<file path="src/rtl/bcd_chain_ctrl_if.sv">
// bcd_chain_ctrl_if: control-plane / display-side bundle for bcd_chain_ctrl.
//   master : board control FSM drives commands (start/stop/clear/load_en),
//            load_val and target; it observes count/running/done/tick/ovf.
//   slave  : the counter chain sequencer.
//   When BCD_CHAIN_DOWN_EN is defined, the bundle also carries 'down'
//   (count direction, sampled on each tick).
interface bcd_chain_ctrl_if #(parameter int DIGITS = 4);
  logic                  start, stop, clear, load_en;
  logic [4*DIGITS-1:0]   load_val, target, count;
  logic                  running, done, tick, ovf;
`ifdef BCD_CHAIN_DOWN_EN
  logic                  down;
  modport master (output start, stop, clear, load_en, load_val, target, down,
                  input  count, running, done, tick, ovf);
  modport slave  (input  start, stop, clear, load_en, load_val, target, down,
                  output count, running, done, tick, ovf);
`else
  modport master (output start, stop, clear, load_en, load_val, target,
                  input  count, running, done, tick, ovf);
  modport slave  (input  start, stop, clear, load_en, load_val, target,
                  output count, running, done, tick, ovf);
`endif
endinterface

</file>
<file path="src/rtl/bcd_chain_ctrl.sv">
// bcd_chain_ctrl: sequencer for a chain of DIGITS cascaded mod-10 counters.
//   A prescaler produces one count tick every PRESCALE cycles in RUN; the tick
//   ripples carry through the decades and stops the chain on a BCD target.
// Ports:
//   clk, reset_n : clock, asynchronous active-low reset
//   bus (slave)  : start/stop/clear/load_en pulses, load_val, target in;
//                  count, running, done, tick, ovf out (all registered)
// Optional: define BCD_CHAIN_DOWN_EN to add bus.down (count down when 1).

// One decade: steps up (9->0) or down (0->9) when enabled.
module bcd_chain_digit (
  input  logic [3:0] d_i,
  input  logic       en_i,
  input  logic       dn_i,
  output logic [3:0] d_o
);
  always_comb begin
    d_o = d_i;
    if (en_i) begin
      if (dn_i) d_o = (d_i == 4'd0) ? 4'd9 : d_i - 4'd1;
      else      d_o = (d_i == 4'd9) ? 4'd0 : d_i + 4'd1;
    end
  end
endmodule

module bcd_chain_ctrl #(
  parameter int DIGITS   = 4,
  parameter int PRESCALE = 10
) (
  input  logic              clk,
  input  logic              reset_n,
  bcd_chain_ctrl_if.slave   bus
);
  localparam int            PW       = (PRESCALE > 1) ? $clog2(PRESCALE) : 1;
  localparam logic [PW-1:0] PRE_LAST = PW'(PRESCALE - 1);

  typedef enum logic [1:0] {S_IDLE, S_RUN, S_PAUSE, S_DONE} state_e;

  state_e                 state_q, state_d;
  logic [DIGITS-1:0][3:0] cnt_q, cnt_d, cnt_step, load_clamp;
  logic [PW-1:0]          pre_q, pre_d;
  logic                   tick_q, tick_d, ovf_q, ovf_d;
  logic                   dn;
  logic [DIGITS:0]        en;   // en[k]: decade k steps; en[DIGITS]: chain wraps
  logic                   pre_wrap, match;

`ifdef BCD_CHAIN_DOWN_EN
  assign dn = bus.down;
`else
  assign dn = 1'b0;
`endif

  // A decade steps when every lower decade sits at its terminal digit.
  always_comb begin
    en[0] = 1'b1;
    for (int k = 0; k < DIGITS; k++)
      en[k+1] = en[k] & (dn ? (cnt_q[k] == 4'd0) : (cnt_q[k] == 4'd9));
  end

  genvar g;
  generate
    for (g = 0; g < DIGITS; g++) begin : g_dig
      bcd_chain_digit u_dig (
        .d_i  (cnt_q[g]),
        .en_i (en[g]),
        .dn_i (dn),
        .d_o  (cnt_step[g])
      );
      assign load_clamp[g] = (bus.load_val[4*g +: 4] > 4'd9) ? 4'd9
                                                             : bus.load_val[4*g +: 4];
    end
  endgenerate

  // cnt_step is always valid BCD, so a target with a digit >9 never matches.
  assign match    = (cnt_step == bus.target);
  assign pre_wrap = (state_q == S_RUN) && (pre_q == PRE_LAST);

  always_comb begin
    state_d = state_q;
    cnt_d   = cnt_q;
    pre_d   = pre_q;
    tick_d  = 1'b0;
    ovf_d   = 1'b0;
    if (bus.clear) begin
      state_d = S_IDLE;
      cnt_d   = '0;
      pre_d   = '0;
    end else begin
      // Tick processing first so that a coincident stop still lands the count.
      if (state_q == S_RUN) begin
        if (pre_wrap) begin
          pre_d  = '0;
          cnt_d  = cnt_step;
          tick_d = 1'b1;
          ovf_d  = en[DIGITS];
          if (match) state_d = S_DONE;
        end else begin
          pre_d = pre_q + PW'(1);
        end
      end
      // Only the highest-priority asserted command acts.
      if (bus.stop) begin
        if (state_q == S_RUN) state_d = S_PAUSE;
      end else if (bus.load_en) begin
        if (state_q == S_IDLE || state_q == S_PAUSE) begin
          cnt_d = load_clamp;
          pre_d = '0;
        end
      end else if (bus.start) begin
        if (state_q == S_IDLE) pre_d = '0;
        if (state_q != S_RUN)  state_d = S_RUN;
      end
    end
  end

  always_ff @(posedge clk or negedge reset_n) begin
    if (!reset_n) begin
      state_q <= S_IDLE;
      cnt_q   <= '0;
      pre_q   <= '0;
      tick_q  <= 1'b0;
      ovf_q   <= 1'b0;
    end else begin
      state_q <= state_d;
      cnt_q   <= cnt_d;
      pre_q   <= pre_d;
      tick_q  <= tick_d;
      ovf_q   <= ovf_d;
    end
  end

  assign bus.count   = cnt_q;
  assign bus.running = (state_q == S_RUN);
  assign bus.done    = (state_q == S_DONE);
  assign bus.tick    = tick_q;
  assign bus.ovf     = ovf_q;
endmodule

</file>
<file path="src/flat_wrapper.sv">
// flat-port wrapper written by rule: the top's interface ports become plain ports
module bcd_chain_ctrl_flat 
#(
  parameter int DIGITS   = 4,
  parameter int PRESCALE = 10
)
  (clk, reset_n, bus_start, bus_stop, bus_clear, bus_load_en, bus_load_val, bus_target, bus_count, bus_running, bus_done, bus_tick, bus_ovf);
  bcd_chain_ctrl_if #(.DIGITS(DIGITS)) bus_i ();
  input  logic clk;
  input  logic reset_n;
  input wire logic [$bits(bus_i.start)-1:0] bus_start;
  input wire logic [$bits(bus_i.stop)-1:0] bus_stop;
  input wire logic [$bits(bus_i.clear)-1:0] bus_clear;
  input wire logic [$bits(bus_i.load_en)-1:0] bus_load_en;
  input wire logic [$bits(bus_i.load_val)-1:0] bus_load_val;
  input wire logic [$bits(bus_i.target)-1:0] bus_target;
  output wire logic [$bits(bus_i.count)-1:0] bus_count;
  output wire logic [$bits(bus_i.running)-1:0] bus_running;
  output wire logic [$bits(bus_i.done)-1:0] bus_done;
  output wire logic [$bits(bus_i.tick)-1:0] bus_tick;
  output wire logic [$bits(bus_i.ovf)-1:0] bus_ovf;
  assign bus_i.start = bus_start;
  assign bus_i.stop = bus_stop;
  assign bus_i.clear = bus_clear;
  assign bus_i.load_en = bus_load_en;
  assign bus_i.load_val = bus_load_val;
  assign bus_i.target = bus_target;
  assign bus_count = bus_i.count;
  assign bus_running = bus_i.running;
  assign bus_done = bus_i.done;
  assign bus_tick = bus_i.tick;
  assign bus_ovf = bus_i.ovf;
  bcd_chain_ctrl #(.DIGITS(DIGITS), .PRESCALE(PRESCALE)) u_core (.clk(clk), .reset_n(reset_n), .bus(bus_i));
endmodule
</file>
<file path="config.mk">
export PLATFORM = asap7
export DESIGN_NAME = bcd_chain_ctrl_flat
export DESIGN_NICKNAME = d
export VERILOG_FILES = /design/src/rtl/bcd_chain_ctrl_if.sv /design/src/rtl/bcd_chain_ctrl.sv /design/src/flat_wrapper.sv
export SDC_FILE = /design/constraint.sdc
export NUM_CORES = 1
export LEC_CHECK = 0
export BUFFER_PORTS_ARGS = -buffer_cell BUFx2_ASAP7_75t_R
export CAP_MARGIN = 20
export CORE_MARGIN = 2
export CORE_UTILIZATION = 57
export CORNER = BC
export CTS_BUF_LIST = BUFx4_ASAP7_75t_R BUFx8_ASAP7_75t_R
export CTS_CLUSTER_DIAMETER = 25
export CTS_CLUSTER_SIZE = 10
export DETAILED_ROUTE_END_ITERATION = 8
export HOLD_SLACK_MARGIN = 15.0
export PLACE_DENSITY_LB_ADDON = 0.08
export SLEW_MARGIN = 20
export SYNTH_ARGS = -nofsm -noshare
export SYNTH_HDL_FRONTEND = slang
export SYNTH_SLANG_ARGS = --single-unit
export TNS_END_PERCENT = 20
</file>
<file path="constraint.sdc">
# times in ps, capacitances in fF
create_clock -name clk -period 255 [get_ports clk]
set_input_delay 51 -clock clk [delete_from_list [all_inputs] [get_ports clk]]
set_output_delay 51 -clock clk [all_outputs]
set_load 2 [all_outputs]
</file>
# After elaboration in Yosys (flattened, before gate mapping)

Cells that the tools add are included.

Register bits: 24
Bits of input ports: 38
Output and inout bits: 20
Word-level logic and storage cells: 73

$add $sub $neg: 5
Magnitude comparators: 4
Eq/ne operators: 10
Mux-type cells: 40
Bitwise operators: 3
Reduce and logical (&&, ||, !) cells: 3

Operators by type and width:

| operator              | count |
|---|---|
| $mux W16              | 6 |
| $mux W4               | 19 |
| $add A4 B1 Y4 const B | 5 |
| $eq A4 B4 Y1 const B  | 5 |
| $mux W2               | 9 |
| $eq A16 B16 Y1        | 1 |
| $gt A4 B4 Y1 const B  | 4 |
| $mux W1               | 6 |
| $eq A2 B2 Y1 const B  | 2 |
| $and A1 B1 Y1         | 3 |
| $eq A2 B1 Y1 const B  | 1 |
| $logic_not A2 Y1      | 1 |
| $ne A2 B1 Y1 const B  | 1 |
| $logic_and A1 B1 Y1   | 1 |
| $logic_or A1 B1 Y1    | 1 |

# Depth between registers and ports, before layout

Gate-level depths: netlist of the first run.

Depth in word-level cells: 13
Depth in mapped cells: 9
Depth with buffers taken out: 7

# By module

A second synthesis of the first run with hierarchy kept.

Cells, all modules: 304
Area, all modules: 36.188 µm²

Modules (own cells, without submodules):

| module          | instances | cells each | area an instance (µm²) | seq. area each (µm²) |
|---|---|---|---|---|
| bcd_chain_ctrl  | 1         | 180        | 24.232                 | 9.098 |
| bcd_chain_digit | 4         | 31         | 2.989                  | 0.000 |

# Worst setup path before layout of the first run

OpenSTA, ideal clock, no wires.

Kind: reg2reg
From: reg u_core.cnt_q, in the netlist u_core.bus.count[2]
To: reg u_core.state_q[1]
Setup time: 14.7 ps
Arrival: 227.9 ps
Data required time: 240.3 ps
Path slack: 12.4 ps
Stages on the path, launching flop included: 8
Buffers on the path: 0
Period minus slack after synthesis: 242.6 ps
Cells stage by stage: DFFASRHQNx1 INVx3 OR5x1 OR5x1 OA211x2 XOR2x2 OA21x2 AO31x2

Longest elaborated chain between the ends: 13
Elaborated cells between the ends (all ways): 18
Classes of those cells: add/sub (1); eq/ne (2); mux (13); bitwise (2)

RTL lines:

| item                       | RTL line                                   | RTL |
|---|---|---|
| from (decl)                | bcd_chain_ctrl.sv:40                       | `logic [DIGITS-1:0][3:0] cnt_q, cnt_d, cnt_step, load_clamp;` |
| from (signal assigned)     | bcd_chain_ctrl.sv:125                      | `cnt_q <= cnt_d;` |
| $eq A4 B4 Y1               | bcd_chain_ctrl.sv:21, bcd_chain_ctrl.sv:57 |  |
| $and A1 B1 Y1 (2 in a row) | bcd_chain_ctrl.sv:57                       | `en[k+1] = en[k] & (dn ? (cnt_q[k] == 4'd0) : (cnt_q[k] == 4'd9));` |
| $mux W4                    | bcd_chain_ctrl.sv:19                       | `if (en_i) begin` |
| $eq A16 B16 Y1 *           | bcd_chain_ctrl.sv:75                       | `assign match = (cnt_step == bus.target);` |
| $mux W2 *                  | bcd_chain_ctrl.sv:96                       | `if (match) state_d = S_DONE;` |
| $mux W2 *                  | bcd_chain_ctrl.sv:91                       | `if (pre_wrap) begin` |
| $mux W2 *                  | bcd_chain_ctrl.sv:90                       | `if (state_q == S_RUN) begin` |
| $mux W2                    | bcd_chain_ctrl.sv:111                      | `if (state_q != S_RUN) state_d = S_RUN;` |
| $mux W2                    | bcd_chain_ctrl.sv:109                      | `end else if (bus.start) begin` |
| $mux W2                    | bcd_chain_ctrl.sv:104                      | `end else if (bus.load_en) begin` |
| $mux W2 *                  | bcd_chain_ctrl.sv:102                      | `if (bus.stop) begin` |
| $mux W2 *                  | bcd_chain_ctrl.sv:84                       | `if (bus.clear) begin` |
| via u_core.state_d[1]      | bcd_chain_ctrl.sv:39                       | `state_e state_q, state_d;` |
| to (signal assigned)       | bcd_chain_ctrl.sv:124                      | `state_q <= state_d;` |
| to (decl)                  | bcd_chain_ctrl.sv:39                       |  |

The timed path passes the listed nets; every way through them passes the cells marked *.

# Final worst setup path of the first run

From: reg u_core.cnt_q, in the netlist u_core.bus.count[3]
To: reg u_core.state_q[1]

Same word-level chain as after synthesis.

==> qor.txt, run 1 <==
1st-pass router iterations: 4
Tmin final: 244 ps
Total Power: 0.309 mW
Syn_area_per_cell: 0.129 sq um
Placed insts: 392
Rel. slew slack: 69.0%
Die Span Y: 11.6 um
Nets: 381
Drt total wl: 810 um
Die width: 11.6 um
Area growth, synth to finish: 21.0%
Core ar.: 55.1 sq um
Initial DRC Count: 79
Ys async rst share: 100%
Post-synthesis register bit count: 24
Setup_tns: 0 ps
Reg clk slew, reported paths: 20 ps
Bufs on Longest Clock Path: 2
Synth Instances: 259
Register area share after synthesis: 27.3%
Worst Max-Slew Pin Slew: 99.1 ps
Min-delay worst type: in2async
Post-DP HPWL: 652 um
Netlist cell types: 40
Crit path kind: reg2reg
Post-synth top area share: 27.3%
# diodes: 0
Worst hold slack: 16.1 ps
Synth Cell Area: 33.3 sq um
Vias in the first global route: 2600
Pin count of the biggest net entering global routing: 25
Via-per-instance ratio: 6.98
CP Data Required Time: 283 ps
Skew final: 2.31 ps
Row count: 27
Tot GR Track Use: 7.24%
Final hold vios: 0
Worst-Skew Late Latency: 40 ps
Crit. End Element: register
Power Dens Cells: 7670 nW/um^2
I/O pin cnt: 58
Clk Tree Root Cell: BUFx4
Pleak: 24.3 nW
Die ar.: 136 sq um
GPL Wtd Cong: 0.572
WL/cell: 2.05 um
Largest fanout on the critical path: 11
WP data arrival: 272 ps
Via Count: 2766
Max-cap violations: 0
Cts hold-fix bufs: 0
CTS Buf Count: 3
Drt drc: 0
Grt total ovfl: 0
ANT nets after route: 0
Fin. max-slew vios: 0
Synth warn: 1
Final period util: 95.7%
Global-route wire length before repair: 1290 um
Port bufs: 57
# fillers: 330
RSZ-0062 raised after global routing: false
Largest cells by area after synthesis: DFFASRHQNx1 27%, XNOR2x2 12%, OA21x2 6.7%, AND2x2 6.3%, AO21x1 5.3%
# setup viols final: 0
Fraction of layout cells with a size suffix above 1: 51.5%
IR drop worst, VDD: 2520 uV
Status: finished, final reports clean
Post-CTS setup buffer count: 0
Clk sinks: 24
H-tree depth: 1
Starting density of the core: 60.4%
Post-route insts no fill: 396
Synth area leader: DFFASRHQNx1
Most common library cells after synthesis: 24 x AND2x2, 24 x DFFASRHQNx1, 24 x INVx1, 24 x XNOR2x2, 22 x OA21x2
Fmax: 4100 MHz
Synth Flop Type: DFFASRHQNx1
CTS-repair resized insts: 0
Clock tree from TritonCTS: built
Setup crit start kind: register
==> registers in the layout, indices dropped and copies added, names as in the netlist <==
| signal | cells |
|---|---|
| u_core.bus.count | 16 |
| u_core.pre_q | 4 |
| u_core.state_q | 2 |
| u_core.bus.ovf | 1 |
| u_core.bus.tick | 1 |
==> per-stage QoR <==
step                      worst slack [ps]  instance area, sq um  util, %
after global routing                  6.26                  40.3     73.1
after global placement                17.8                  39.8     72.2
after CTS                             12.0                  40.3     73.1
after detailed placement              15.6                  39.8     72.2
final                                 11.0                  40.3     73.1
after floorplan                       12.4                  34.3        -
==> worst paths after layout <==
| check | slack (ps) | to | cells past startpoint | start |
|---|---|---|---|---|
| max reg2reg | 11 | u_core.state_q[1] | 7 | u_core.bus.count[3] |
| max in group asynchronous | 216 | u_core.bus.count[10] | 1 | reset_n |
| min | 16 | u_core.bus.count[15] | 1 | reset_n |
| min in group clk | 24 | u_core.bus.count[11] | 2 | bus_clear |
| min reg2reg | 56 | u_core.pre_q[3] | 2 | u_core.pre_q[3] |
| max | 11 | u_core.state_q[1] | 7 | u_core.bus.count[3] |
==> final cells by class <==
| class | count | area [sq um] | area share, % |
|---|---|---|---|
| Clock buffer | 4 | 0.481 | 1.19 |
| Inverter | 33 | 1.68 | 4.16 |
| Multi-Input combinational cell | 190 | 21.4 | 53.0 |
| Sequential cell | 24 | 9.10 | 22.6 |
| Tap cell | 54 | 1.57 | 3.91 |
| Tie cell | 24 | 1.05 | 2.61 |
| Timing Repair Buffer | 67 | 5.03 | 12.5 |
==> cell families after synthesis <==
logic type / Yosys count / share of synthesized area [%]
other: 1 / 0.131
AO/OA/AOI/OAI: 66 / 21.1
AND/OR/NAND/NOR: 94 / 28.5
buffers and inverters: 44 / 8.37
flip-flops: 24 / 27.3
XOR/XNOR: 30 / 14.5
==> placed cells by master, fill, tap and decap left out, types with 2 or more instances in the layout <==
cell type	n
OA211x2	12
XNOR2x2	24
BUFx3	10
OR3x1	13
NAND2x1	7
AOI21x1	2
OR4x1	5
AND3x1	15
OAI21x1	2
AND2x4	2
INVx2	7
AND5x2	3
AND5x1	6
AND4x1	8
AND2x2	24
OR5x1	2
BUFx4	3
AO32x1	2
TIEHIx1	24
INVx1	24
AO21x1	20
BUFx2	57
DFFASRHQNx1	24
XOR2x2	4
OA21x2	22
NOR2x1	6
==> metal layers <==
layer / global-route usage [%] / routed length [um] / part of all wire, %
M6: 0 / 0 / 0
M4: 2.88 / 114 / 14
M7: 0 / 0 / 0
M5: 2.14 / 34 / 4.2
M2: 15.0 / 265 / 33
M3: 15.1 / 394 / 49
==> critical path, stage by stage (launching register included) <==
cell	delay (ps)
DFFASRHQNx1	60
INVx2	17
AND5x2	40
AND5x1	35
AO21x1	15
XNOR2x2	22
AND5x2	26
AO31x2	16
==> report_power, final <==
part	switching, mW	internal [mW]
combinational	0.0538	0.0640
sequential	0.00849	0.0914
clock	0.0450	0.0460
total	0.107	0.201
Note: power is estimated with default switching activity, not from simulation.
==> inputs of run 2 (changes only) <==
--- a/config.mk
+++ b/config.mk
@@ -8,13 +8,14 @@
 export BUFFER_PORTS_ARGS = -buffer_cell BUFx2_ASAP7_75t_R
 export CAP_MARGIN = 20
 export CORE_MARGIN = 2
-export CORE_UTILIZATION = 57
+export CORE_UTILIZATION = 56
 export CORNER = BC
-export CTS_BUF_LIST = BUFx4_ASAP7_75t_R BUFx8_ASAP7_75t_R
+export CTS_BUF_LIST = BUFx16f_ASAP7_75t_R
 export CTS_CLUSTER_DIAMETER = 25
 export CTS_CLUSTER_SIZE = 10
 export DETAILED_ROUTE_END_ITERATION = 8
 export HOLD_SLACK_MARGIN = 15.0
+export MAX_ROUTING_LAYER = M5
 export PLACE_DENSITY_LB_ADDON = 0.08
 export SLEW_MARGIN = 20
 export SYNTH_ARGS = -nofsm -noshare
==> qor.txt, run 2 (synthesis gave the netlist of run 1 again) <==
Status: finished, final reports clean
Min-delay worst type: in2async
Total Power: 0.387 mW (+25%)
# fillers: 320 (-3.0%)
Starting density of the core: 60.0% (-0.43 points)
Tot GR Track Use: 9.23% (+2.0 points)
Tmin final: 245 ps (+1.39 ps)
H-tree depth: 1 (unchanged)
Skew final: 3.33 ps (+1.02 ps)
Worst-Skew Late Latency: 32 ps (-9 ps)
IR drop worst, VDD: 4360 uV (+73%)
Slowest-stage cell, CP: DFFASRHQNx1
Die ar.: 137 sq um (+1.2%)
Clk sinks: 24 (unchanged)
Worst Path Buf+Inv: 2 (+1)
Cts hold-fix bufs: 0 (unchanged)
Row count: 27 (unchanged)
Final hold vios: 0 (unchanged)
Setup ws final: 9.59 ps (-1.39 ps)
Fin area: 41.1 sq um (+2.0%)
CTS-repair resized insts: 0 (unchanged)
# diodes: 0 (unchanged)
RSZ-0062 raised after global routing: false
Initial DRC Count: 96 (+22%)
GPL Wtd Cong: 0.675 (+18%)
Rel. slew slack: 69.3% (+0.23 points)
Max-cap violations: 0 (unchanged)
Post-DP HPWL: 638 um (-2.1%)
Slowest stage delay, CP: 47 ps (-13 ps)
Reg clk slew, reported paths: 13 ps (-8 ps)
CTS Buf Count: 3 (unchanged)
Post-CTS setup buffer count: 0 (unchanged)
Final period util: 96.2% (+0.54 points)
Crit path kind: reg2reg
Largest delay contributor family on the critical path: simple AND/OR/NAND/NOR gates
Clock tree from TritonCTS: built
Most common cell after layout, fill and taps aside: BUFx2
Die Span Y: 11.7 um (+0.58%)
Fmax: 4070 MHz (-0.57%)
Grt total ovfl: 0 (unchanged)
Clk Tree Root Cell: BUFx16f
# setup viols final: 0 (unchanged)
Power Dens Cells: 9430 nW/um^2 (+23%)
CP Cell Sequence: BUFx3, INVx8, AND5x2, AND5x1, AO21x1, XNOR2x2, AND5x2, AO31x2
Area after DPL: 40.1 sq um (+0.66%)
Pin count of the biggest net entering global routing: 25 (unchanged)
Pre-CTS setup slack: 15.3 ps (-0.319 ps)
WL/cell: 2.02 um (-1.4%)
WP data arrival: 262 ps (-10 ps)
Die width: 11.7 um (+0.58%)
Largest register FFs: 16 (unchanged)
I/O pin cnt: 58 (unchanged)
Port bufs: 57 (unchanged)
Drt drc: 0 (unchanged)
1st-pass router iterations: 4 (unchanged)
CP Data Required Time: 272 ps (-12 ps)
Via-per-instance ratio: 6.96 (-0.36%)
Setup_tns: 0 ps (unchanged)
Global-route wire length before repair: 1260 um (-2.6%)
Fin. max-slew vios: 0 (unchanged)
Most common cell on crit path: AND5x2
Area growth, synth to finish: 23.4%
Setup crit start kind: register
Nets: 384 (+0.79%)
Worst Max-Slew Pin Slew: 98.4 ps (-0.745 ps)
Crit. End Element: register
Pleak: 25.3 nW (+4.1%)
Via Count: 2777 (+0.40%)
ANT nets after route: 0 (unchanged)
Largest fanout on the critical path: 11 (unchanged)
Bufs on Longest Clock Path: 2 (unchanged)
Drt total wl: 805 um (-0.62%)
Fraction of layout cells with a size suffix above 1: 51.9% (+0.42 points)
Vias in the first global route: 2607 (+0.27%)
Core ar.: 55.5 sq um (+0.71%)
[run 2: cell types whose count changed in the layout (fill, tap and decap cells not counted)]
cell | previous run | this run
BUFx16f | 0 | 3
BUFx3 | 10 | 13
BUFx4 | 3 | 0
BUFx8 | 1 | 0
INVx2 | 7 | 8
[run 2: stage by stage]
step | std cells | util, % | hold WS (ps)
floorplan | 282 | - | 34.1
global placement | 395 | 72.2 | 55.6
detailed placement | 395 | 72.2 | 55.1
CTS | 399 | 74.0 | 33.1
global route | 399 | 74.0 | 32.6
finish | 399 | 74.0 | 29.9
[run 2: where the power goes]
group	switching, mW	internal (mW)	leakage, nW
Sequential	0.00718	0.0922	2.46
Clock	0.0586	0.109	1.01
Combinational	0.0554	0.0652	21.9
[run 2: layout make-up]
cell class              instances  area, sq um  area share [%]
well taps                      54         1.57            3.83
repair buffers                 70         5.29            12.9
tie cells                      24         1.05            2.56
flip-flops and latches         24         9.10            22.2
multi-input cells             190         21.4            52.0
inverters                      33         1.68            4.08
clock inverters                 1       0.0583           0.142
clock buffers                   3        0.962            2.34
[run 2: path summary, 6_finish.rpt]
path / to / slack, ps / from / depth (start not counted)
max: u_core.state_q[1] / 10 / u_core.bus.count[0] / 8
min: u_core.bus.count[3] / 30 / reset_n / 1
max reg2reg: u_core.state_q[1] / 10 / u_core.bus.count[0] / 8
min reg2reg: u_core.pre_q[3] / 56 / u_core.pre_q[3] / 2
max in group asynchronous: u_core.bus.count[14] / 205 / reset_n / 1
min in group clk: u_core.bus.count[11] / 36 / bus_clear / 2
[run 2: routing by layer]
| metal | up-vias | routed length [um] | track usage (%) | share of wire, % |
|---|---|---|---|---|
| M6 | 0 | 0 | - | 0 |
| M7 | - | 0 | - | 0 |
| M3 | 223 | 372 | 14.0 | 46 |
| M2 | 1460 | 295 | 15.7 | 37 |
| M4 | 38 | 92 | 1.98 | 11 |
| M5 | 0 | 45 | 2.79 | 5.6 |
| M1 | 1056 | - | - | - |
==> inputs of run 3 (changes only) <==
--- a/config.mk
+++ b/config.mk
@@ -7,7 +7,7 @@
 export LEC_CHECK = 0
 export BUFFER_PORTS_ARGS = -buffer_cell BUFx2_ASAP7_75t_R
 export CAP_MARGIN = 20
-export CORE_MARGIN = 2
+export CORE_MARGIN = 1
 export CORE_UTILIZATION = 56
 export CORNER = BC
 export CTS_BUF_LIST = BUFx16f_ASAP7_75t_R
==> qor.txt, run 3 (synthesis gave the netlist of run 1 again) <==
Max-cap violations: 0 (unchanged)
Die width: 9.71 um (-17%)
Setup ws final: 11.5 ps (+1.95 ps)
ANT nets after route: 0 (unchanged)
H-tree depth: 1 (unchanged)
Vias in the first global route: 2538 (-2.6%)
Worst Max-Slew Pin Slew: 100 ps (+1.84 ps)
Tmin final: 243 ps (-1.95 ps)
Port bufs: 57 (unchanged)
# diodes: 0 (unchanged)
IR drop worst, VDD: 4350 uV (-0.28%)
Clock power frac: 43.0% (-0.2 points)
Psw: 0.118 mW (-2.6%)
CTS-repair resized insts: 0 (unchanged)
Post-CTS setup buffer count: 0 (unchanged)
Post-DP HPWL: 562 um (-12%)
Largest fanout on the critical path: 6 (-5)
Rel. slew slack: 68.7% (-0.58 points)
RSZ-0062 raised after global routing: false
Status: finished, final reports clean
Nets: 381 (-0.78%)
Global-route wire length before repair: 1200 um (-4.8%)
Power Dens Cells: 9380 nW/um^2 (-0.59%)
Seq pwr share: 26.3% (+0.6 points)
Fraction of layout cells with a size suffix above 1: 51.5% (-0.42 points)
Core ar.: 58.0 sq um (+4.4%)
Via-per-instance ratio: 6.83 (-1.9%)
Fin. max-slew vios: 0 (unchanged)
Starting density of the core: 57.4% (-2.5 points)
Bufs on Longest Clock Path: 2 (unchanged)
1st-pass router iterations: 4 (unchanged)
Fmax: 4110 MHz (+0.80%)
Min-delay worst type: in2async
Clock tree from TritonCTS: built
Routed wl M3: 355 um (-4.6%)
Initial DRC Count: 35 (-64%)
Part of the power in combinational logic: 30.8% (-0.3 points)
Die ar.: 94.3 sq um (-31%)
Final period util: 95.5% (-0.76 points)
Pre-CTS setup slack: 14.0 ps (-1.32 ps)
WL/cell: 1.82 um (-9.7%)
Final hold vios: 0 (unchanged)
Die Span Y: 9.71 um (-17%)
Cts hold-fix bufs: 0 (unchanged)
Area growth, synth to finish: 23.0%
Via Count: 2718 (-2.1%)
Clk sinks: 24 (unchanged)
Clk Tree Root Cell: BUFx16f
Sw Ratio: 30.8% (-0.51 points)
GPL Wtd Cong: 0.603 (-11%)
Cell Int Power: 0.266 mW (-0.21%)
Most common cell after layout, fill and taps aside: BUFx2
Pin count of the biggest net entering global routing: 25 (unchanged)
Drt drc: 0 (unchanged)
Worst hold slack: 33.8 ps (+3.86 ps)
Crit path kind: reg2reg
Setup_tns: 0 ps (unchanged)
WP data arrival: 260 ps (-2 ps)
Skew final: 1.58 ps (-1.75 ps)
CTS Buf Count: 3 (unchanged)
Row count: 28 (+3.7%)
M4 WL post-DR: 71 um (-23%)
Drt total wl: 725 um (-9.9%)
Worst-Skew Late Latency: 30 ps (-2 ps)
Wl on M2: 274 um (-7.1%)
Pleak: 25.0 nW (-1.2%)
Setup crit start kind: register
CP Data Required Time: 271 ps (about the same)
I/O pin cnt: 58 (unchanged)
Tot GR Track Use: 12.4% (+3.2 points)
Largest register FFs: 16 (unchanged)
Crit. End Element: register
Grt total ovfl: 0 (unchanged)
Reg clk slew, reported paths: 9 ps (-3 ps)
# setup viols final: 0 (unchanged)
[run 3: path summary, 6_finish.rpt]
kind | slack [ps] | end | from | cells past startpoint
worst max-delay path | 12 | u_core.state_q[1] | u_core.bus.count[2] | 7
worst min-delay path | 34 | u_core.pre_q[3] | reset_n | 1
worst max register to register | 12 | u_core.state_q[1] | u_core.bus.count[2] | 7
worst min register to register | 56 | u_core.pre_q[3] | u_core.pre_q[3] | 2
min in group clk | 37 | u_core.bus.count[11] | bus_clear | 2
max in group asynchronous | 205 | u_core.bus.count[4] | reset_n | 1
[run 3: stage by stage]
stage	util (%)	cells	cell area (sq um)	power (mW)
6_report	70.6	398	40.9	0.384
5_1_grt	70.6	398	40.9	0.393
4_1_cts	70.6	398	40.9	0.384
3_5_place_dp	68.8	394	39.9	0.220
3_3_place_gp	68.8	394	39.9	0.220
2_1_floorplan	-	282	34.3	0.188
[run 3: cell type report]
class                      instances  area (sq um)
clock buffer                       3         0.962
clock inverter                     1        0.0583
fill                             356          17.0
inverter                          33          1.68
multi-input combinational        190          21.4
sequential                        24          9.10
tap                               56          1.63
tie                               24          1.05
timing repair buffer              67          5.09
[run 3: power groups by stage]
stage / registers [mW] / clock network, mW / logic [mW]
after CTS: 0.101 / 0.165 / 0.118
after floorplan: 0.101 / 0 / 0.0874
after global routing: 0.101 / 0.169 / 0.123
after global placement: 0.102 / 0 / 0.118
after detailed placement: 0.102 / 0 / 0.118
final: 0.101 / 0.165 / 0.118
[run 3: routing by layer]
layer  global-route usage (%)  up-vias  part of all wire, %
M5                       2.24        0                  3.3
M6                          -        0                    0
M2                       22.0     1450                   38
M3                       19.3      184                   49
M4                       2.78       34                  9.8
M7                          -        -                    0
M1                          -     1050                    -
[run 3: critical path: stages, from the launching register on]
cell         delay [ps]
DFFASRHQNx1          60
INVx3                 8
OR5x1                43
OR5x1                34
OA211x2              28
XOR2x2               25
OA21x2               16
AO31x2               15
